This run uses the IHP SG13G2 PDK with a modified .lib file. The gates' delay, capacitance and power values were changed, so the results differ from those of the original IHP SG13G2. The other PDK files (.lef, .gds, wire RC) are unchanged.

File: src/rtl/dtw_sample_tx.sv
// Host-side sample transmitter for the DTW core: buffers 30-bit feature vectors
// in a FIFO and emits one framed SEQ_LEN-word sequence per start command.
//
// state | meaning
// IDLE  | waiting for start; flush honoured here
// SEND  | presenting FIFO head with o_valid=1, popping on each accepted word
// DONE  | one-cycle o_seq_done pulse, then back to IDLE
module dtw_sample_tx #(
  parameter int DEPTH   = 32,
  parameter int AW      = 5,
  parameter int SEQ_LEN = 32
) (
  input  logic          clk,
  input  logic          nrst,
  input  logic          i_wr_en,
  input  logic [29:0]   i_wr_data,
  output logic          o_full,
  output logic [AW:0]   o_count,
  output logic          o_overflow,
  input  logic          i_flush,
  input  logic          i_start,
  output logic          o_start_err,
  output logic          o_busy,
  output logic [31:0]   o_Sin,
  output logic          o_valid,
  input  logic          i_ready,
  output logic          o_seq_done
);

  typedef enum logic [1:0] {IDLE, SEND, DONE} state_t;

  localparam int          SEQ_LAST_I = SEQ_LEN - 1;
  localparam logic [AW:0] DEPTH_W    = DEPTH[AW:0];
  localparam logic [AW:0] SEQ_LEN_W  = SEQ_LEN[AW:0];
  localparam logic [AW:0] SEQ_LAST_W = SEQ_LAST_I[AW:0];
  localparam logic [AW:0] CNT_ONE    = {{AW{1'b0}}, 1'b1};
  localparam logic [AW-1:0] PTR_ONE  = {{(AW-1){1'b0}}, 1'b1};

  state_t          state, state_nxt;
  logic [29:0]     mem [DEPTH];
  logic [AW-1:0]   rd_ptr, wr_ptr;
  logic [AW:0]     count;
  logic [AW:0]     word_cnt, word_cnt_nxt;
  logic            start_err_nxt;
  logic            flush, push, pop, last;

  assign o_full     = (count == DEPTH_W);
  assign o_count    = count;
  assign o_busy     = (state != IDLE);
  assign o_valid    = (state == SEND);
  assign o_seq_done = (state == DONE);
  assign last       = (word_cnt == SEQ_LAST_W);
  assign o_Sin      = {o_valid && (word_cnt == '0), o_valid && last, mem[rd_ptr]};

  assign flush = i_flush && (state == IDLE);
  assign pop   = o_valid && i_ready;
  assign push  = i_wr_en && !o_full && !flush;

  always_comb begin
    state_nxt     = state;
    word_cnt_nxt  = word_cnt;
    start_err_nxt = 1'b0;
    case (state)
      IDLE: begin
        // A coincident flush empties the FIFO, so it also refuses the start.
        if (i_start) begin
          if (count >= SEQ_LEN_W && !i_flush) begin
            state_nxt    = SEND;
            word_cnt_nxt = '0;
          end else begin
            start_err_nxt = 1'b1;
          end
        end
      end
      SEND: begin
        if (pop) begin
          word_cnt_nxt = word_cnt + CNT_ONE;
          if (last) state_nxt = DONE;
        end
      end
      DONE:    state_nxt = IDLE;
      default: state_nxt = IDLE;
    endcase
  end

  always_ff @(posedge clk) begin
    if (!nrst) begin
      state       <= IDLE;
      word_cnt    <= '0;
      rd_ptr      <= '0;
      wr_ptr      <= '0;
      count       <= '0;
      o_overflow  <= 1'b0;
      o_start_err <= 1'b0;
    end else begin
      state       <= state_nxt;
      word_cnt    <= word_cnt_nxt;
      o_start_err <= start_err_nxt;
      // A write discarded by a flush is not an overflow.
      o_overflow  <= i_wr_en && o_full && !flush;
      if (flush) begin
        rd_ptr <= '0;
        wr_ptr <= '0;
        count  <= '0;
      end else begin
        if (push) wr_ptr <= wr_ptr + PTR_ONE;
        if (pop)  rd_ptr <= rd_ptr + PTR_ONE;
        case ({push, pop})
          2'b10:   count <= count + CNT_ONE;
          2'b01:   count <= count - CNT_ONE;
          default: count <= count;
        endcase
      end
    end
  end

  always_ff @(posedge clk) begin
    if (push) mem[wr_ptr] <= i_wr_data;
  end

endmodule

File: config.mk
export PLATFORM = ihp-sg13g2
export DESIGN_NAME = dtw_sample_tx
export DESIGN_NICKNAME = d
export VERILOG_FILES = /design/src/rtl/dtw_sample_tx.sv
export SDC_FILE = /design/constraint.sdc
export NUM_CORES = 1
export LEC_CHECK = 0
export ABC_AREA = 1
export BUFFER_PORTS_ARGS = -buffer_cell sg13g2_buf_2
export CAP_MARGIN = 20
export CELL_PAD_IN_SITES_DETAIL_PLACEMENT = 0
export CELL_PAD_IN_SITES_GLOBAL_PLACEMENT = 1
export CORE_ASPECT_RATIO = 1.75
export CORE_UTILIZATION = 50
export CTS_CLUSTER_DIAMETER = 200
export DETAILED_ROUTE_END_ITERATION = 16
export LIB_FILES = /design/modified/sg13g2_stdcell_typ_1p20V_25C.lib
export PLACE_DENSITY = 0.92
export SLEW_MARGIN = 20
export SYNTH_ARGS = -nofsm -noshare
export SYNTH_HDL_FRONTEND = slang
export SYNTH_SLANG_ARGS = --single-unit
File: constraint.sdc
create_clock -name clk -period 3.09 [get_ports clk]
set_input_delay 0 -clock clk [delete_from_list [all_inputs] [get_ports clk]]
set_output_delay 0 -clock clk [all_outputs]
set_load 0.1 [all_outputs]
File: ihp-sg13g2_excerpts/config.mk
# Some lines of ihp-sg13g2/config.mk
# A value set with ?= is a default, which the design's own settings replace.
export DONT_USE_CELLS += \
sg13g2_lgcp_1 \
sg13g2_sighold \
sg13g2_slgcp_1 \
sg13g2_dfrbp_2
export MIN_ROUTING_LAYER    ?= Metal2
export MAX_ROUTING_LAYER    ?= Metal5
File: ihp-sg13g2_excerpts/tech.lef
# Some lines of ihp-sg13g2/lef/sg13g2_tech.lef
LAYER Metal1
  TYPE ROUTING ;
  DIRECTION HORIZONTAL ;
  PITCH 0.42 ;
  WIDTH 0.16 ;
END Metal1
LAYER Metal2
  TYPE ROUTING ;
  DIRECTION VERTICAL ;
  PITCH 0.48 ;
  WIDTH 0.20 ;
END Metal2
LAYER Metal3
  TYPE ROUTING ;
  DIRECTION HORIZONTAL ;
  PITCH 0.42 ;
  WIDTH 0.20 ;
END Metal3
LAYER Metal4
  TYPE ROUTING ;
  DIRECTION VERTICAL ;
  PITCH 0.48 ;
  WIDTH 0.20 ;
END Metal4
LAYER Metal5
  TYPE ROUTING ;
  DIRECTION HORIZONTAL ;
  PITCH 0.42 ;
  WIDTH 0.20 ;
END Metal5
# Some lines of ihp-sg13g2/lef/sg13g2_stdcell.lef
SITE CoreSite
  CLASS CORE ;
  SIZE 0.48 BY 3.78 ;
END CoreSite
File: ihp-sg13g2_excerpts/setRC.tcl
# Some lines of ihp-sg13g2/setRC.tcl
# kohm/um and pF/um, for estimates until the routed wires are extracted.
set_layer_rc -layer Metal2 -resistance 2.53519E-03 -capacitance 1.69121E-04
set_layer_rc -layer Metal3 -resistance 1.54329E-03 -capacitance 1.82832E-04
set_layer_rc -layer Metal4 -resistance 6.31424E-04 -capacitance 1.66454E-04
set_layer_rc -layer Metal5 -resistance 6.84051E-04 -capacitance 8.57431E-05
set_wire_rc -signal -resistance 2.07259E-03 -capacitance 1.73072E-04
set_wire_rc -clock -resistance 2.48603E-03 -capacitance 1.44812E-04
File: ihp-sg13g2_excerpts/modified/cells.lib
/* modified .lib: these are not the original PDK's values */
/* Excerpt of the modified library that the flow read. Cells: for some kinds of gate, the type with
   the most total area after synthesis of run 1. Some cells of the worst setup path after layout of
   run 1 are included. Delay tables are given for some arcs of that path, cut to the rows and
   columns near its slews and loads. Where several tables fit an arc's edges, the slowest sets its
   delay; tables that set no delay on this path are left out. Further tables are examples, with
   their first few index points only. Everything else is left out. */
/* /design/modified/sg13g2_stdcell_typ_1p20V_25C.lib (modified) */
library (sg13g2_stdcell_typ_1p20V_25C) {
  delay_model : table_lookup;
  capacitive_load_unit (1,pf);
  leakage_power_unit : "1pW";
  time_unit : "1ns";
  voltage_unit : "1V";
  input_threshold_pct_fall : 50;
  input_threshold_pct_rise : 50;
  nom_voltage : 1.2;
  output_threshold_pct_fall : 50;
  output_threshold_pct_rise : 50;
  slew_lower_threshold_pct_fall : 20;
  slew_lower_threshold_pct_rise : 20;
  slew_upper_threshold_pct_fall : 80;
  slew_upper_threshold_pct_rise : 80;
  power_lut_template (POWER_7x7ds1) {
    variable_1 : input_transition_time;
    variable_2 : total_output_net_capacitance;
  }
  lu_table_template (TIMING_DELAY_7x7ds1) {
    variable_1 : input_net_transition;
    variable_2 : total_output_net_capacitance;
  }
  power_lut_template (passive_POWER_7x1ds1) {
    variable_1 : input_transition_time;
  }
  cell (sg13g2_a21oi_1) {
    area : 9.072;
    cell_leakage_power : 82.4234;
    pin (Y) {
      direction : "output";
      function : "!((A1*A2)+B1)";
      max_capacitance : 0.3;
      internal_power () {
        related_pin : "B1";
        rise_power (POWER_7x7ds1) {
          index_1 ("0.0186, 0.0966, 0.174");
          index_2 ("0.001, 0.0234, 0.039");
          values ( \
            "0.00412294, 0.00494555, 0.00486967", \
            "0.00401366, 0.00448802, 0.00457632", \
            "0.00429677, 0.00434728, 0.00445668" \
          );
        }
      }
    }
    pin (A1) {
      direction : "input";
      capacitance : 0.00310434;
    }
    pin (A2) {
      direction : "input";
      capacitance : 0.00314097;
    }
    pin (B1) {
      direction : "input";
      capacitance : 0.00296464;
    }
  }
  cell (sg13g2_a21oi_2) {
    area : 14.5152;
    pin (Y) {
      direction : "output";
      function : "!((A1*A2)+B1)";
      max_capacitance : 0.6;
      timing () {
        related_pin : "B1";
        timing_sense : negative_unate;
        timing_type : combinational;
        when : "(A1 * !A2)";
        cell_fall (TIMING_DELAY_7x7ds1) {
          index_1 ("0.3294, 0.6408, 1.263");
          index_2 ("0.001, 0.0468");
          values ( \
            "0.0928, 0.306676", \
            "0.117682, 0.41927", \
            "0.147519, 0.574647" \
          );
        }
      }
    }
    pin (A1) {
      direction : "input";
      capacitance : 0.00598743;
    }
    pin (A2) {
      direction : "input";
      capacitance : 0.00626269;
    }
    pin (B1) {
      direction : "input";
      capacitance : 0.00580931;
    }
  }
  cell (sg13g2_and2_1) {
    area : 9.072;
    cell_leakage_power : 75.6855;
    pin (X) {
      direction : "output";
      function : "(A*B)";
      max_capacitance : 0.3;
      timing () {
        related_pin : "A";
        timing_sense : positive_unate;
        timing_type : combinational;
        cell_rise (TIMING_DELAY_7x7ds1) {
          index_1 ("0.0186, 0.0966, 0.174");
          index_2 ("0.001, 0.0234, 0.039");
          values ( \
            "0.0669605, 0.136433, 0.180573", \
            "0.0994721, 0.169927, 0.213991", \
            "0.120807, 0.192097, 0.236388" \
          );
        }
      }
    }
    pin (A) {
      direction : "input";
      capacitance : 0.00200862;
    }
    pin (B) {
      direction : "input";
      capacitance : 0.00200353;
    }
  }
  cell (sg13g2_buf_16) {
    area : 45.36;
    pin (X) {
      direction : "output";
      function : "A";
      max_capacitance : 4.8;
      timing () {
        related_pin : "A";
        timing_sense : positive_unate;
        timing_type : combinational;
        cell_fall (TIMING_DELAY_7x7ds1) {
          index_1 ("0.0186, 0.0966");
          index_2 ("0.001, 0.3744");
          values ( \
            "0.0883721, 0.181384", \
            "0.14022, 0.235043" \
          );
        }
      }
    }
    pin (A) {
      direction : "input";
      capacitance : 0.0139809;
    }
  }
  cell (sg13g2_buf_4) {
    area : 14.5152;
    cell_leakage_power : 300.245;
    pin (X) {
      direction : "output";
      function : "A";
      max_capacitance : 1.2;
    }
    pin (A) {
      direction : "input";
      capacitance : 0.00303576;
    }
  }
  cell (sg13g2_buf_8) {
    area : 23.5872;
    pin (X) {
      direction : "output";
      function : "A";
      max_capacitance : 2.4;
      timing () {
        related_pin : "A";
        timing_sense : positive_unate;
        timing_type : combinational;
        cell_fall (TIMING_DELAY_7x7ds1) {
          index_1 ("0.0186, 0.0966, 0.174, 0.3294, 0.6408");
          index_2 ("0.001, 0.1872");
          values ( \
            "0.0882571, 0.180018", \
            "0.140277, 0.233731", \
            "0.174912, 0.271396", \
            "0.224944, 0.328271", \
            "0.293461, 0.410038" \
          );
        }
      }
    }
    pin (A) {
      direction : "input";
      capacitance : 0.00702394;
    }
  }
  cell (sg13g2_dfrbpq_1) {
    area : 48.9888;
    cell_leakage_power : 520.726;
    pin (Q) {
      direction : "output";
      function : "IQ";
      max_capacitance : 0.3;
    }
    pin (CLK) {
      direction : "input";
      capacitance : 0.00276968;
      internal_power () {
        rise_power (passive_POWER_7x1ds1) {
          index_1 ("0.0186, 0.0966");
          values ( \
            "0.0152446, 0.0147115" \
          );
        }
      }
    }
    pin (D) {
      direction : "input";
      capacitance : 0.00141962;
    }
    pin (RESET_B) {
      direction : "input";
      capacitance : 0.00508666;
    }
    ff (IQ,IQN) {
      clear : "RESET_B'";
      clocked_on : "CLK";
      next_state : "D";
    }
  }
  cell (sg13g2_dfrbpq_2) {
    area : 50.8032;
    pin (Q) {
      direction : "output";
      function : "IQ";
      max_capacitance : 0.6;
      timing () {
        related_pin : "CLK";
        timing_sense : non_unate;
        timing_type : rising_edge;
        cell_fall (TIMING_DELAY_7x7ds1) {
          index_1 ("0.0186, 0.0966");
          index_2 ("0.001, 0.0468, 0.078");
          values ( \
            "0.320248, 0.440004, 0.507318", \
            "0.392396, 0.512014, 0.5794" \
          );
        }
      }
    }
    pin (CLK) {
      direction : "input";
      capacitance : 0.00277906;
    }
    pin (D) {
      direction : "input";
      capacitance : 0.00142328;
    }
    pin (RESET_B) {
      direction : "input";
      capacitance : 0.00513072;
    }
    ff (IQ,IQN) {
      clear : "RESET_B'";
      clocked_on : "CLK";
      next_state : "D";
    }
  }
  cell (sg13g2_inv_1) {
    area : 5.4432;
    cell_leakage_power : 40.322;
    pin (Y) {
      direction : "output";
      function : "!(A)";
      max_capacitance : 0.3;
      timing () {
        related_pin : "A";
        timing_sense : negative_unate;
        timing_type : combinational;
        cell_rise (TIMING_DELAY_7x7ds1) {
          index_1 ("0.0186, 0.0966, 0.174");
          index_2 ("0.001, 0.0234");
          values ( \
            "0.0359882, 0.14857", \
            "0.0697084, 0.222913", \
            "0.0865538, 0.281803" \
          );
        }
      }
    }
    pin (A) {
      direction : "input";
      capacitance : 0.00220794;
    }
  }
  cell (sg13g2_mux2_1) {
    area : 18.144;
    cell_leakage_power : 150.267;
    pin (X) {
      direction : "output";
      function : "(!S*A0)+(S*A1)";
      max_capacitance : 0.3;
      timing () {
        related_pin : "A0";
        timing_sense : positive_unate;
        timing_type : combinational;
        cell_rise (TIMING_DELAY_7x7ds1) {
          index_1 ("0.0186, 0.0966");
          index_2 ("0.001, 0.0234, 0.039");
          values ( \
            "0.0909821, 0.172309, 0.223429", \
            "0.13188, 0.213591, 0.264821" \
          );
        }
      }
      internal_power () {
        related_pin : "S";
        rise_power (POWER_7x7ds1) {
          index_1 ("0.0186, 0.0966, 0.174");
          index_2 ("0.001, 0.0234");
          values ( \
            "0.0127075, 0.0132403", \
            "0.0125796, 0.0130854", \
            "0.0125359, 0.0129426" \
          );
        }
      }
    }
    pin (A0) {
      direction : "input";
      capacitance : 0.00264152;
    }
    pin (A1) {
      direction : "input";
      capacitance : 0.00274038;
    }
    pin (S) {
      direction : "input";
      capacitance : 0.00479779;
    }
  }
  cell (sg13g2_nand2_1) {
    area : 7.2576;
    cell_leakage_power : 42.2477;
    pin (Y) {
      direction : "output";
      function : "!(A*B)";
      max_capacitance : 0.3;
      timing () {
        related_pin : "A";
        timing_sense : negative_unate;
        timing_type : combinational;
        cell_rise (TIMING_DELAY_7x7ds1) {
          index_1 ("0.0186, 0.0966, 0.174");
          index_2 ("0.001, 0.0234, 0.039");
          values ( \
            "0.0411196, 0.157217, 0.235474", \
            "0.0791071, 0.234419, 0.315467", \
            "0.0980645, 0.295587, 0.386316" \
          );
        }
      }
    }
    pin (A) {
      direction : "input";
      capacitance : 0.00265506;
    }
    pin (B) {
      direction : "input";
      capacitance : 0.00273987;
    }
  }
  cell (sg13g2_nor2_1) {
    area : 7.2576;
    cell_leakage_power : 92.8743;
    pin (Y) {
      direction : "output";
      function : "!(A+B)";
      max_capacitance : 0.3;
      timing () {
        related_pin : "A";
        timing_sense : negative_unate;
        timing_type : combinational;
        cell_rise (TIMING_DELAY_7x7ds1) {
          index_1 ("0.0186, 0.0966");
          index_2 ("0.001, 0.0234, 0.039");
          values ( \
            "0.070053, 0.288771, 0.438702", \
            "0.10957, 0.340747, 0.491182" \
          );
        }
      }
    }
    pin (A) {
      direction : "input";
      capacitance : 0.00234132;
    }
    pin (B) {
      direction : "input";
      capacitance : 0.00224768;
    }
  }
  cell (sg13g2_o21ai_1) {
    area : 9.072;
    cell_leakage_power : 107.644;
    pin (Y) {
      direction : "output";
      function : "!((A1+A2)*B1)";
      max_capacitance : 0.3;
      timing () {
        related_pin : "B1";
        timing_sense : negative_unate;
        timing_type : combinational;
        when : "(!A1 * A2)";
        cell_fall (TIMING_DELAY_7x7ds1) {
          index_1 ("0.0186, 0.0966, 0.174");
          index_2 ("0.001, 0.0234");
          values ( \
            "0.0531266, 0.218233", \
            "0.0892945, 0.286935", \
            "0.1085, 0.345665" \
          );
        }
      }
    }
    pin (A1) {
      direction : "input";
      capacitance : 0.00259609;
    }
    pin (A2) {
      direction : "input";
      capacitance : 0.00257226;
    }
    pin (B1) {
      direction : "input";
      capacitance : 0.00247142;
    }
  }
  cell (sg13g2_tiehi) {
    area : 7.2576;
    cell_leakage_power : 56.9048;
    pin (L_HI) {
      direction : "output";
      function : "1";
    }
  }
  cell (sg13g2_xnor2_1) {
    area : 14.5152;
    cell_leakage_power : 161.657;
    pin (Y) {
      direction : "output";
      function : "!(A^B)";
      max_capacitance : 0.3;
      timing () {
        related_pin : "A";
        timing_sense : non_unate;
        timing_type : combinational;
        cell_rise (TIMING_DELAY_7x7ds1) {
          index_1 ("0.0186, 0.0966");
          index_2 ("0.001, 0.0234");
          values ( \
            "0.0734347, 0.25166", \
            "0.110616, 0.295087" \
          );
        }
      }
    }
    pin (A) {
      direction : "input";
      capacitance : 0.00601532;
    }
    pin (B) {
      direction : "input";
      capacitance : 0.00544449;
    }
  }
}
(results with the modified .lib)
# After elaboration in Yosys (flattened, before gate mapping)
# Memories as Yosys holds them, arrays and structs flattened. A register that Yosys moved wholly into a read port is not among the register bits.
# Index checks and enable logic that the tools add are counted.
[word_totals] memories=1 inputBits=36 ff_bits=26 output_inout_bits=44 wordCells=61 mem_bits_rw=960
[mem_list] name="mem" depth=32 word_bits=30 read_ports=1 rd_clocked_by_memory_dff=1 wr=1 line="40" text="logic [29:0] mem [DEPTH];"
[classes] bitwise_logic=1 mux=15 order_cmp=1 n_eq_ne=10 reduce_logical=21 addsub=5
[op_table] op="one-hot mux 6 bit (2 select lines)" count=2
[op_table] op="2-to-1 mux 6 bit" count=3
[op_table] op="adder 6 x 1 -> 6 bit (second input constant)" count=2
[op_table] op="adder 5 x 1 -> 5 bit (second input constant)" count=2
[op_table] op="2-to-1 mux 5 bit" count=2
[op_table] op="logical AND 1 bit" count=9
[op_table] op="2-to-1 mux 2 bit" count=4
[op_table] op="AND reduction 4 bit" count=2
[op_table] op="equality test 6 x 5 -> 1 bit (second input constant)" count=1
[op_table] op="equality test 6 bit (second input constant)" count=1
[op_table] op="greater-or-equal comparator 6 bit (second input constant)" count=1
[op_table] op="zero test 6 bit" count=1
[op_table] op="!= test 2 x 1 -> 1 bit (second input constant)" count=3
[op_table] op="nonzero test 2 bit" count=3
[op_table] op="subtractor 6 x 1 -> 6 bit (second input constant)" count=1
[op_table] op="equality test 2 x 1 -> 1 bit (second input constant)" count=2
[op_table] op="equality test 2 bit (second input constant)" count=2
[op_table] op="one-hot mux 2 bit (2 select lines)" count=1
[op_table] op="zero test 1 bit" count=3
[op_table] op="2-to-1 mux 1 bit" count=3
[op_table] op="AND reduction 3 bit" count=1
[op_table] op="zero test 2 bit" count=1
[op_table] op="!= test 2 bit (second input constant)" count=1
[op_table] op="OR reduction 2 bit" count=1
[op_table] op="NOT 1 bit" count=1

# Logic depth before layout (Yosys ltp)
# Gate-level depths: netlist of run 1.
[logic_depth] word_depth=6 depth_mapped=15 mapped_depth_nobuf=12

# Least setup slack after synthesis of run 1
# OpenSTA, ideal clock, no wires.
[synth_timing] kind="flip-flop to output port" startpoint="register state[0]" endpoint="output port o_Sin[31]" setup_slack_ps=44 stages_incl_launch_ff=5 arrival_ps=3046 path_cell_list="dfrbpq_1 -> inv_4 -> nor2_2 -> nand3_1 -> nor3_1"
[synth_via] elab_chain_len=2
[synth_rtl] element="start: declaration" line="39" text="state_t state, state_nxt;"
[synth_rtl] element="start signal: assignment" line="96" text="state <= state_nxt;"
[synth_rtl] element="equality test 2 x 1 -> 1 bit" line="50" text="assign o_valid = (state == SEND);"
[synth_rtl] element="named net o_valid" line="25" text="output logic o_valid,"
[synth_rtl] element="logical AND 1 bit" line="53" text="assign o_Sin = {o_valid && (word_cnt == '0), o_valid && last, mem[rd_ptr]};"
[synth_rtl] element="end: declaration" line="24" text="output logic [31:0] o_Sin,"
# The timed path passes the listed nets, and every way through them passes these cells.

# Use of the excerpt's cells after synthesis of run 1
[synth_cell_usage] cell="dfrbpq_1" count=991 area_um2=48547.9
[synth_cell_usage] cell="a21oi_1" count=1189 area_um2=10786.6
[synth_cell_usage] cell="mux2_1" count=422 area_um2=7656.8
[synth_cell_usage] cell="nor2_1" count=609 area_um2=4419.9
[synth_cell_usage] cell="o21ai_1" count=407 area_um2=3692.3
[synth_cell_usage] cell="inv_1" count=563 area_um2=3064.5
[synth_cell_usage] cell="buf_4" count=120 area_um2=1741.8
[synth_cell_usage] cell="buf_8" count=69 area_um2=1627.5
[synth_cell_usage] cell="nand2_1" count=176 area_um2=1277.3
[synth_cell_usage] cell="and2_1" count=18 area_um2=163.3
[synth_cell_usage] cell="xnor2_1" count=7 area_um2=101.6
[synth_cell_usage] cell="buf_16" count=1 area_um2=45.4
[synth_cell_usage] cell="a21oi_2" count=3 area_um2=43.5
[synth_cell_usage] cell="tiehi" count=1 area_um2=7.3
[synth_cell_usage] cell="types not in the excerpt (18)" count=609 area_um2=5532.6
[synth_cell_usage] cell="all cells" count=5185 area_um2=88708.3

# Worst setup path after layout of run 1, arc by arc
# Extracted parasitics: loads include the wires, and delays are computed at the effective capacitance, not at the whole load.
[layout_path_start] kind="flip-flop to output port" launch_clock_arrival_ns=0.5790
[layout_path_arcs] cell="dfrbpq_2" arc="CLK to Q" edges="rise to fall" wire_delay_in_ns=0.0000 input_transition_ns=0.0337 fanout=2 load_pF=0.0148 arc_delay_ns=0.3703
[layout_path_arcs] cell="buf_8" arc="A to X" edges="fall to fall" wire_delay_in_ns=0.0001 input_transition_ns=0.0684 fanout=2 load_pF=0.0383 arc_delay_ns=0.1398
[layout_path_arcs] cell="buf_16" arc="A to X" edges="fall to fall" wire_delay_in_ns=0.0006 input_transition_ns=0.0425 fanout=8 load_pF=0.1274 arc_delay_ns=0.1338
[layout_path_arcs] cell="buf_16" arc="A to X" edges="fall to fall" wire_delay_in_ns=0.0064 input_transition_ns=0.0562 fanout=7 load_pF=0.0857 arc_delay_ns=0.1335
[layout_path_arcs] cell="buf_2" arc="A to X" edges="fall to fall" wire_delay_in_ns=0.0013 input_transition_ns=0.0448 fanout=1 load_pF=0.0086 arc_delay_ns=0.1169
[layout_path_arcs] cell="buf_8" arc="A to X" edges="fall to fall" wire_delay_in_ns=0.0001 input_transition_ns=0.0375 fanout=7 load_pF=0.0325 arc_delay_ns=0.1163
[layout_path_arcs] cell="nand2_1" arc="A to Y" edges="fall to rise" wire_delay_in_ns=0.0003 input_transition_ns=0.0385 fanout=1 load_pF=0.0035 arc_delay_ns=0.0649
[layout_path_arcs] cell="o21ai_1" arc="B1 to Y" edges="rise to fall" wire_delay_in_ns=0.0000 input_transition_ns=0.0662 fanout=1 load_pF=0.0110 arc_delay_ns=0.1577
[layout_path_arcs] cell="a21oi_2" arc="A2 to Y" edges="fall to rise" wire_delay_in_ns=0.0001 input_transition_ns=0.1422 fanout=1 load_pF=0.0153 arc_delay_ns=0.1994
[layout_path_arcs] cell="a21oi_2" arc="A2 to Y" edges="rise to fall" wire_delay_in_ns=0.0004 input_transition_ns=0.1524 fanout=1 load_pF=0.0095 arc_delay_ns=0.1539
[layout_path_arcs] cell="a221oi_1" arc="B2 to Y" edges="fall to rise" wire_delay_in_ns=0.0002 input_transition_ns=0.1208 fanout=1 load_pF=0.0158 arc_delay_ns=0.4120
[layout_path_arcs] cell="a21oi_2" arc="B1 to Y" edges="rise to fall" wire_delay_in_ns=0.0004 input_transition_ns=0.3819 fanout=1 load_pF=0.0234 arc_delay_ns=0.2084
[layout_path_arcs] cell="buf_8" arc="A to X" edges="fall to fall" wire_delay_in_ns=0.0007 input_transition_ns=0.1777 fanout=1 load_pF=0.1030 arc_delay_ns=0.2281
[layout_capture] arrival_ns=3.0262 required_time_ns=3.0900 setup_slack_ns=0.0638

(results with the modified .lib)
==> impl_metrics.csv, run 1 <==
group,metric,value,unit
cells_and_area,fin_util,61.7,%
critical_path,path_buf_inv,6,
critical_path,path_max_fanout,8,
logic_synthesis,ys_warn_count,1,
logic_synthesis,ys.flop_type,"dfrbpq_1",
cells_and_area,nets,6765,
grt,grt.overflow.total,0,
clock_tree,clkSlewWorstSetupHoldPaths,0.03,ns
floorplan,start_util,50.2,%
logic_synthesis,synth_area_leader_cell,"dfrbpq_1",
grt,grt_use_total,12.2,%
grt,grt_pass1_vias,38900,
sta,worst_clock_skew,0.0235,ns
logic_synthesis,avgSynthCellArea,17.1,um^2
power,p_leak,4820,nW
critical_path,crit_path_start_kind,"flip-flop",
floorplan,nWellTaps,0,
route,dr_total_vias,40800,
logic_synthesis,ys_seq_elements,991,
run_status,status,"complete, but fails checks",
cells_and_area,n_fill_cell,8610,
grt,grt_max_degree,17,
route,drtAntennaViolNets,0,
logic_synthesis,netlist_area,0.0887,mm^2
sta,min_period_over_period,97.9,%
grt,grt_pass1_wl,296000,um
logic_synthesis,synth_top_cell_area_share,54.7,%
place,place_hpwl,150000,um
floorplan,die_area,0.209,mm^2
route,via_per_inst,6.06,
logic_synthesis,ys_seq_area_share,54.7,%
route,wire_per_inst,30.0,um
place,gp_congestion,0.474,
route,wl,202000,um
sta,tightest_slew,0.666,ns
power,pwr_density_cell,347,mW/mm^2
critical_path,path_cells,"buf_8, buf_16, buf_16, buf_2, buf_8, nand2_1, o21ai_1, a21oi_2, a21oi_2, a221oi_1, a21oi_2, buf_8",
sta,relSlewSlack,73.4,%
cells_and_area,diodes,0,
logic_synthesis,synth_area_leaders,"dfrbpq_1 55%, a21oi_1 12%, mux2_1 8.6%, nor2_1 5.0%, o21ai_1 4.2%",
sta,slew_viol_final,0,
power,max-vdd-ir-drop,11.2,mV
sta,drv_fanout,1,
floorplan,core_area,0.177,mm^2
floorplan,die_w,353,um
route,drc_errors,0,
sta,rsz0062_at_grt,"yes",
floorplan,die_y,592,um
cells_and_area,final_cells,6732,
critical_path,cp.arrival,3.03,ns
logic_synthesis,yosysMostFrequentCell,"a21oi_1",
critical_path,path_delay_family,"compound AO/OA/AOI/OAI gates",
clock_tree,ctsLongestPathBuffers,4,
cells_and_area,area_delta_synth_final,22.7,%
route,drt_pass1_iterations,8,
floorplan,rows,147,
logic_synthesis,synth.distinct_cells,32,
place,io_buffers,79,
clock_tree,htreeDepth,5,
critical_path,critPathKind,"reg2out",
sta,hold_viol_final,0,
logic_synthesis,synthTopCellsByCount,"1189 x a21oi_1, 991 x dfrbpq_1, 609 x nor2_1",
min_path,min_path_type,"in2reg",
sta,max_freq,330,MHz
clock_tree,cts_root_buffer,"buf_16",
critical_path,crit_path_end_kind,"output port",
critical_path,worstPathRequired,3.09,ns
flow_run,cap_viol_max_count,0,
critical_path,r2r_slack,0.07,ns
run_status,failed_checks,"max-fanout violations",
place,dp.cells,6506,
logic_synthesis,syn_inst,5185,
critical_path,slowest_stage,"a221oi_1",
clock_tree,cts_tree,"done",
clock_tree,cts_buffers,173,
floorplan,io_pins,80,
sta,fin_crit,3.03,ns
route,drt_iter0_drc,3012,
clock_tree,clock-sinks,991,
critical_path,max_stage_delay,0.41,ns
grt,antenna_found_initial,2,
cells_and_area,layout-drive-gt1-share,11.3,%
clock_tree,insertion_delay,0.59,ns
sta,setup_viol,0,
[path summary, 6_finish.rpt]
path,start,to,depth (start not counted)
min,nrst,word_cnt[0],4
min reg2reg,mem[0][7],mem[0][7],1
max reg2reg,wr_ptr[0],mem[5][12],7
max,flip-flop,o_Sin[29],12
[state kept, by name, summed over array words and instances (netlist names), named ones only]
signal	count
word_cnt	6
wr_ptr	5
state	2
rd_ptr	5
o_start_err	1
mem	960
o_count	6
o_overflow	1
[cell usage in the layout (no fill, tap or decap), types with 5 or more instances in the layout]
| master | count |
|---|---|
| a221oi_1 | 22 |
| buf_16 | 198 |
| nand3_1 | 75 |
| buf_4 | 73 |
| inv_1 | 559 |
| buf_2 | 234 |
| dfrbpq_1 | 988 |
| nor2_2 | 19 |
| and2_1 | 18 |
| nor2b_1 | 5 |
| o21ai_1 | 407 |
| a21oi_1 | 1115 |
| a22oi_1 | 83 |
| nor2_1 | 598 |
| mux2_1 | 422 |
| inv_2 | 9 |
| nor3_2 | 10 |
| tiehi | 991 |
| buf_8 | 109 |
| dlygate4sd3_1 | 38 |
| a21o_1 | 22 |
| nand2_1 | 163 |
| a21oi_2 | 77 |
| nand2_2 | 21 |
| xnor2_1 | 7 |
| buf_1 | 440 |
| nor3_1 | 13 |
[metrics by stage]
stage	setup slack (ns)	hold WS [ns]	power, W	instance area (um^2)	setup TNS (ns)
after floorplan	0.0439	0.176	0.0243	95900	0
after global placement	0.0237	0.298	0.0245	96400	0
after detailed placement	-0.390	0.311	0.0246	96400	-5.04
after CTS	-0.0154	0.167	0.0377	107000	-0.0168
after global routing	-0.208	0.172	0.0384	109000	-2.85
final	0.0638	0.266	0.0378	109000	0
[repair_timing]
item,CTS,global route
resized for setup,360,303
endpoints found under the setup margin,41,220
pin swaps,60,128
setup buffers,1,9
endpoints found under the hold margin,429,0
hold buffers,38,0
[power by group]
part | switching (W) | internal [W]
logic | 0.000873 | 0.000637
registers | 0.0000578 | 0.0231
clock network | 0.00385 | 0.00933
total | 0.00479 | 0.0330
[worst register-to-register path: stages (launching register included)]
cell,delay [ns]
dfrbpq_1,0.41
inv_1,0.16
nor2_1,0.59
nand2_2,0.66
buf_1,0.43
buf_1,0.29
nor2_1,0.16
a21oi_1,0.08
[per-layer routing]
layer   track usage, %  routed length [um]  vias to the layer above
Metal4            1.00               15300                       10
Metal5               0                 102                        -
Metal1               -                   -                    20100
Metal3            17.4               80000                     1840
Metal2            32.0              107000                    18800
[cell type report]
cell class	instances	area, um^2	area share (%)
tie cells	991	7190	6.61
inverters	572	3160	2.90
repair buffers	914	10500	9.65
multi-input cells	3086	31400	28.9
flip-flops and latches	991	48600	44.6
clock buffers	178	8040	7.39
[cells by family (layout without fill, tap and decap cells)]
family / Yosys count / in the layout / synth area share (%)
compound gates: 1726 / 1726 / 18.1
xor+xnor: 8 / 8 / 0.131
buf+inv: 1107 / 1664 / 10.5
flops: 991 / 991 / 54.7
mux: 422 / 422 / 8.63
other cells: 1 / 991 / 0.00818
simple gates: 930 / 930 / 7.96
(Power assumes the default switching activity.)
==> run 2, diff against run 1 <==
==> constraint.sdc (replaced) <==
create_clock -name clk -period 3.09 [get_ports clk]
set_input_delay 0 -clock clk [delete_from_list [all_inputs] [get_ports clk]]
set_output_delay 0 -clock clk [all_outputs]
set_load 0.01 [all_outputs]
(results with the modified .lib)
==> impl_metrics.csv, run 2 (synthesis gave the netlist of run 1 again) <==
group,metric,value,unit
sta,tightest_slew,0.651,ns
clock_tree,clock-sinks,991,
route,drt_pass1_iterations,5,
floorplan,nWellTaps,0,
route,dr_total_vias,40800,
place,io_buffers,79,
critical_path,timing.rr.start,"wr_ptr[0]",
critical_path,max_stage_delay,0.38,ns
grt,grt.overflow.total,0,
sta,finalWorstSetupSlack,0.126,ns
place,gp_congestion,0.479,
critical_path,crit_path_end_kind,"output port",
power,p_comb_share,2.9,%
grt,grt_pass1_wl,294000,um
min_path,min_path_type,"in2reg",
sta,relSlewSlack,74.0,%
sta,min_period_over_period,95.9,%
cells_and_area,area_delta_synth_final,21.9,%
route,drt_iter0_drc,3004,
cells_and_area,register_area,0.0486,mm^2
cells_and_area,layout_common_cells,"1142 x a21oi_1, 991 x tiehi, 988 x dfrbpq_1, 602 x nor2_1, 558 x inv_1",
grt,grt_use_total,12.1,%
power,max-vdd-ir-drop,5.73,mV
critical_path,critPathKind,"reg2out",
sta,fin_crit,2.96,ns
critical_path,worstPathRequired,3.09,ns
flow_run,cap_viol_max_count,0,
cells_and_area,nets,6765,
run_status,failed_checks,"max-fanout violations",
clock_tree,insertion_delay,0.59,ns
route,wire_per_inst,29.8,um
sta,setup_viol,0,
sta,hold_slack,0.277,ns
run_status,status,"complete, but fails checks",
clock_tree,cts_buffers,173,
cells_and_area,diodes,0,
clock_tree,cts_tree,"done",
critical_path,cp.arrival,2.96,ns
cells_and_area,layout-drive-gt1-share,10.3,%
critical_path,path_common_cell,"buf_8",
critical_path,slowest_stage,"dfrbpq_2",
cells_and_area,n_fill_cell,8649,
cells_and_area,multi_input_area,0.0312,mm^2
power,pwr_density_cell,345,mW/mm^2
place,place_ws,-0.201,ns
sta,rsz0062_at_grt,"yes",
power,p_int,0.0329,W
critical_path,path_max_fanout,8,
power,clock_power_share,35.2,%
sta,slew_viol_final,0,
place,place_hpwl,149000,um
power,power,0.0374,W
critical_path,path_cells,"buf_8, buf_8, buf_1, a21oi_1, o21ai_1, nand3_1, nand2_1, a22oi_1, a21oi_2, buf_2",
floorplan,die_w,353,um
critical_path,path_buf_inv,4,
route,wl,200000,um
route,drtAntennaViolNets,0,
floorplan,die_y,592,um
sta,drv_fanout,1,
power,power_switching_share,12.0,%
floorplan,die_area,0.209,mm^2
clock_tree,htreeDepth,5,
cells_and_area,regMostFlops,"mem",
floorplan,io_pins,80,
power,power_switching,0.00447,W
sta,worst_clock_skew,0.0174,ns
route,via_per_inst,6.06,
grt,grt_max_degree,17,
clock_tree,clkSlewWorstSetupHoldPaths,0.04,ns
sta,max_freq,337,MHz
route,drc_errors,0,
route,dr_wl_metal4,15200,um
clock_tree,ctsLongestPathBuffers,4,
cells_and_area,final_common_cell,"a21oi_1",
route,wl_metal2,105000,um
critical_path,crit_path_start_kind,"flip-flop",
min_path,hp-start,"i_wr_en",
power,p_seq_share,61.9,%
sta,hold_viol_final,0,
grt,antenna_found_initial,2,
critical_path,path_delay_family,"buffers and inverters",
floorplan,core_area,0.177,mm^2
floorplan,rows,147,
power,p_leak,4840,nW
floorplan,start_util,50.2,%
grt,grt_pass1_vias,38700,
clock_tree,cts_root_buffer,"buf_16",
route,wl_metal3,79700,um
cells_and_area,largest_register_ffs,960,
## run 2: cell types whose count changed in the layout (fill, tap and decap cells not counted), moves of 6 or more
cell | before | now
a21oi_1 | 1115 | 1142
a21oi_2 | 77 | 50
buf_1 | 440 | 467
buf_4 | 73 | 57
buf_8 | 109 | 95
buf_2 | 234 | 242
nand2_1 | 163 | 169
nand2_2 | 21 | 15
## run 2: layout make-up
| class | instances | share of cell area [%] |
|---|---|---|
| inverters | 572 | 2.95 |
| repair buffers | 914 | 9.23 |
| flip-flops and latches | 991 | 44.9 |
| clock buffers | 178 | 7.44 |
| multi-input cells | 3086 | 28.8 |
| tie cells | 991 | 6.65 |
## run 2: layer usage
metal	GRT usage, %	up-vias	part of all wire (%)
Metal4	0.912	10	7.6
Metal3	17.3	1800	40
Metal2	31.7	18800	53
Metal1	-	20100	-
Metal5	0	-	0.018
## run 2: worst register-to-register path: cells and delay by family, from the launching register on
| family | cells | stage delay (ns) |
|---|---|---|
| buffers and inverters | 4 | 1.29 |
| and+or+nand+nor | 2 | 0.67 |
| DFF | 1 | 0.46 |
| muxes | 1 | 0.22 |
## run 2: path summary, 6_finish.rpt
check	endpoint	slack, ns	depth (start not counted)
max reg2reg	mem[23][8]	0.23	7
min	o_overflow	0.28	4
max	o_Sin[2]	0.13	10
min reg2reg	mem[16][23]	0.54	1
## run 2: through the flow
step	instance area, um^2	util [%]	std cells	TNS, ns
2_1_floorplan	95900	-	6175	0
3_3_place_gp	96300	54.5	6493	-2.97
3_5_place_dp	96300	54.5	6493	-2.65
4_1_cts	106000	60.0	6711	-0.139
5_1_grt	108000	61.3	6732	-0.652
6_report	108000	61.3	6732	0
## run 2: repair_timing
item                                    in CTS  in global routing
gates resized for setup                    241                313
hold buffers                                38                  0
pin swaps                                   31                113
endpoints found under the hold margin      431                  0
endpoints found under the setup margin      59                144
setup buffers                                2                 24
## run 2: power by group through the flow
stage	combinational, W	sequential (W)	clock (W)
after floorplan	0.000678	0.0233	0
after global placement	0.000939	0.0233	0
after detailed placement	0.000953	0.0233	0
after CTS	0.00102	0.0231	0.0131
after global routing	0.00120	0.0231	0.0136
final	0.00109	0.0231	0.0132
==> run 3, diff against run 2 <==
--- a/config.mk
+++ b/config.mk
@@ -16,6 +16,8 @@
 export DETAILED_ROUTE_END_ITERATION = 16
 export LIB_FILES = /design/modified/sg13g2_stdcell_typ_1p20V_25C.lib
 export PLACE_DENSITY = 0.92
+export RECOVER_POWER = 50
+export SETUP_SLACK_MARGIN = 0.2
 export SLEW_MARGIN = 20
 export SYNTH_ARGS = -nofsm -noshare
 export SYNTH_HDL_FRONTEND = slang
(results with the modified .lib)
==> impl_metrics.csv, run 3 (synthesis gave the netlist of run 1 again) <==
group,metric,value,unit
run_status,status,"complete, but fails checks",
run_status,failed_checks,"max-fanout violations",
grt,antenna_found_initial,2,
critical_path,timing.rr.start,"state[0]",
floorplan,die_y,592,um
min_path,min_path_type,"in2reg",
critical_path,critPathKind,"reg2reg",
route,drt_iter0_drc,3339,
critical_path,path_buf_inv,3,
floorplan,die_area,0.209,mm^2
critical_path,path_common_cell,"buf_1",
critical_path,path_max_fanout,5,
cells_and_area,regMostFlops,"mem",
sta,hold_slack,0.291,ns
clock_tree,cts_buffers,173,
grt,grt_max_degree,17,
grt,grt_use_total,12.2,%
critical_path,cp.arrival,3.34,ns
sta,worst_clock_skew,0.0289,ns
power,p_leak,4730,nW
floorplan,die_w,353,um
route,wl,208000,um
critical_path,r2r_slack,0.09,ns
critical_path,crit_path_end_kind,"flip-flop",
critical_path,slowest_stage,"buf_1",
critical_path,crit_start,"state[0]",
clock_tree,htreeDepth,5,
sta,drv_fanout,1,
sta,fin_crit,3.00,ns
route,wire_per_inst,30.5,um
clock_tree,insertion_delay,0.59,ns
critical_path,reg2reg_to,"mem[29][13]",
route,drt_pass1_iterations,8,
power,max-vdd-ir-drop,4.33,mV
cells_and_area,layout-drive-gt1-share,12.0,%
critical_path,crit_path_end,"mem[29][13]",
sta,rsz0062_at_grt,"yes",
critical_path,path_cells,"nor2_1, a21oi_2, nand2_2, buf_1, nor2_2, and2_1, nand2_1, buf_1, buf_2, mux2_1",
grt,grt_pass1_vias,38800,
clock_tree,cts_tree,"done",
clock_tree,ctsLongestPathBuffers,4,
clock_tree,clock-sinks,991,
floorplan,nWellTaps,0,
flow_run,cap_viol_max_count,0,
sta,slew_viol_final,0,
critical_path,path_delay_family,"simple AND/OR/NAND/NOR gates",
power,power,0.0374,W
power,pwr_density_cell,334,mW/mm^2
place,place_hpwl,149000,um
critical_path,max_stage_delay,0.43,ns
route,via_per_inst,6.13,
floorplan,io_pins,80,
place,io_buffers,79,
grt,grt_pass1_wl,297000,um
sta,max_freq,333,MHz
floorplan,core_area,0.177,mm^2
cells_and_area,layout_common_cells,"1078 x a21oi_1, 991 x tiehi, 985 x dfrbpq_1, 593 x nor2_1, 560 x inv_1",
place,place_area,0.0963,mm^2
sta,tightest_slew,0.673,ns
cells_and_area,final_common_cell,"a21oi_1",
cells_and_area,largest_register_ffs,960,
critical_path,r2r.worst_path.cells,10,
route,drtAntennaViolNets,0,
sta,min_period_over_period,97.2,%
cells_and_area,final_cells,6809,
critical_path,worstPathRequired,3.43,ns
place,dp.cells,6493,
grt,grt.overflow.total,0,
critical_path,cp.depth,10,
clock_tree,cts_root_buffer,"buf_16",
cells_and_area,area_delta_synth_final,26.3,%
critical_path,crit_path_start_kind,"flip-flop",
route,drc_errors,0,
sta,hold_viol_final,0,
sta,setup_viol,0,
route,dr_total_vias,41800,
cells_and_area,nets,6841,
place,gp_congestion,0.479,
clock_tree,clkSlewWorstSetupHoldPaths,0.03,ns
floorplan,start_util,50.2,%
sta,relSlewSlack,73.2,%
cells_and_area,design_area,0.112,mm^2
floorplan,rows,147,
## run 3: cell count changes in the layout (fill, tap and decap cells not counted), sizes merged
cell / previous run / this run
antennanp: 0 / 1
buf: 1054 / 1130
## run 3: worst min-delay path by stage
stage | slack (ns) | from | endpoint | depth (start not counted)
final | 0.29 | i_wr_data[15] | mem[23][15] | 3
after floorplan | 0.18 | nrst | word_cnt[0] | 2
after global placement | 0.30 | i_start | o_start_err | 3
after CTS | 0.17 | i_wr_data[25] | mem[22][25] | 3
after detailed placement | 0.31 | i_start | o_start_err | 3
after global routing | 0.13 | i_wr_data[9] | mem[22][9] | 3
## run 3: layer usage
| layer | wire length [um] | track usage, % | up-vias | share of wire, % |
|---|---|---|---|---|
| Metal1 | - | - | 20300 | - |
| Metal2 | 109000 | 32.1 | 19400 | 53 |
| Metal3 | 80900 | 17.4 | 2034 | 39 |
| Metal4 | 17500 | 0.990 | 23 | 8.4 |
| Metal5 | 209 | 0 | - | 0.10 |
## run 3: report_power, final
part           total, W  internal, W  switching (W)
Sequential       0.0231       0.0231      0.0000587
Clock            0.0132      0.00933        0.00384
Combinational   0.00114     0.000526       0.000609
Total            0.0374       0.0329        0.00451
## run 3: final cells by class
| cell class | instances | area (um^2) |
|---|---|---|
| fill | 8185 | 64500 |
| clock buffer | 178 | 8040 |
| sequential | 991 | 48600 |
| antenna | 1 | 5.44 |
| inverter | 572 | 3180 |
| multi-input combinational | 3086 | 31600 |
| tie | 991 | 7190 |
| timing repair buffer | 990 | 13400 |
## run 3: tightest hold or removal path, delay by kind of cell
| kind | cells | cell delay [ns] |
|---|---|---|
| multiplexers | 1 | 0.15 |
| buffers and inverters | 2 | 0.66 |
## run 3: timing repair
item                       CTS  global route
setup buffers               20            79
gates resized for setup    507           473
hold endpoints to repair   431             0
setup endpoints to repair  113           484
hold buffers                38             0
pin swaps                  107           211
## run 3: through the flow
step / TNS, ns / setup slack [ns] / utilization (%)
floorplan: 0 / 0.798 / -
global placement: -2.97 / -0.175 / 54.5
detailed placement: -2.65 / -0.201 / 54.5
CTS: 0 / 0.0233 / 61.1
global route: -3.61 / -0.161 / 63.5
finish: 0 / 0.0862 / 63.5
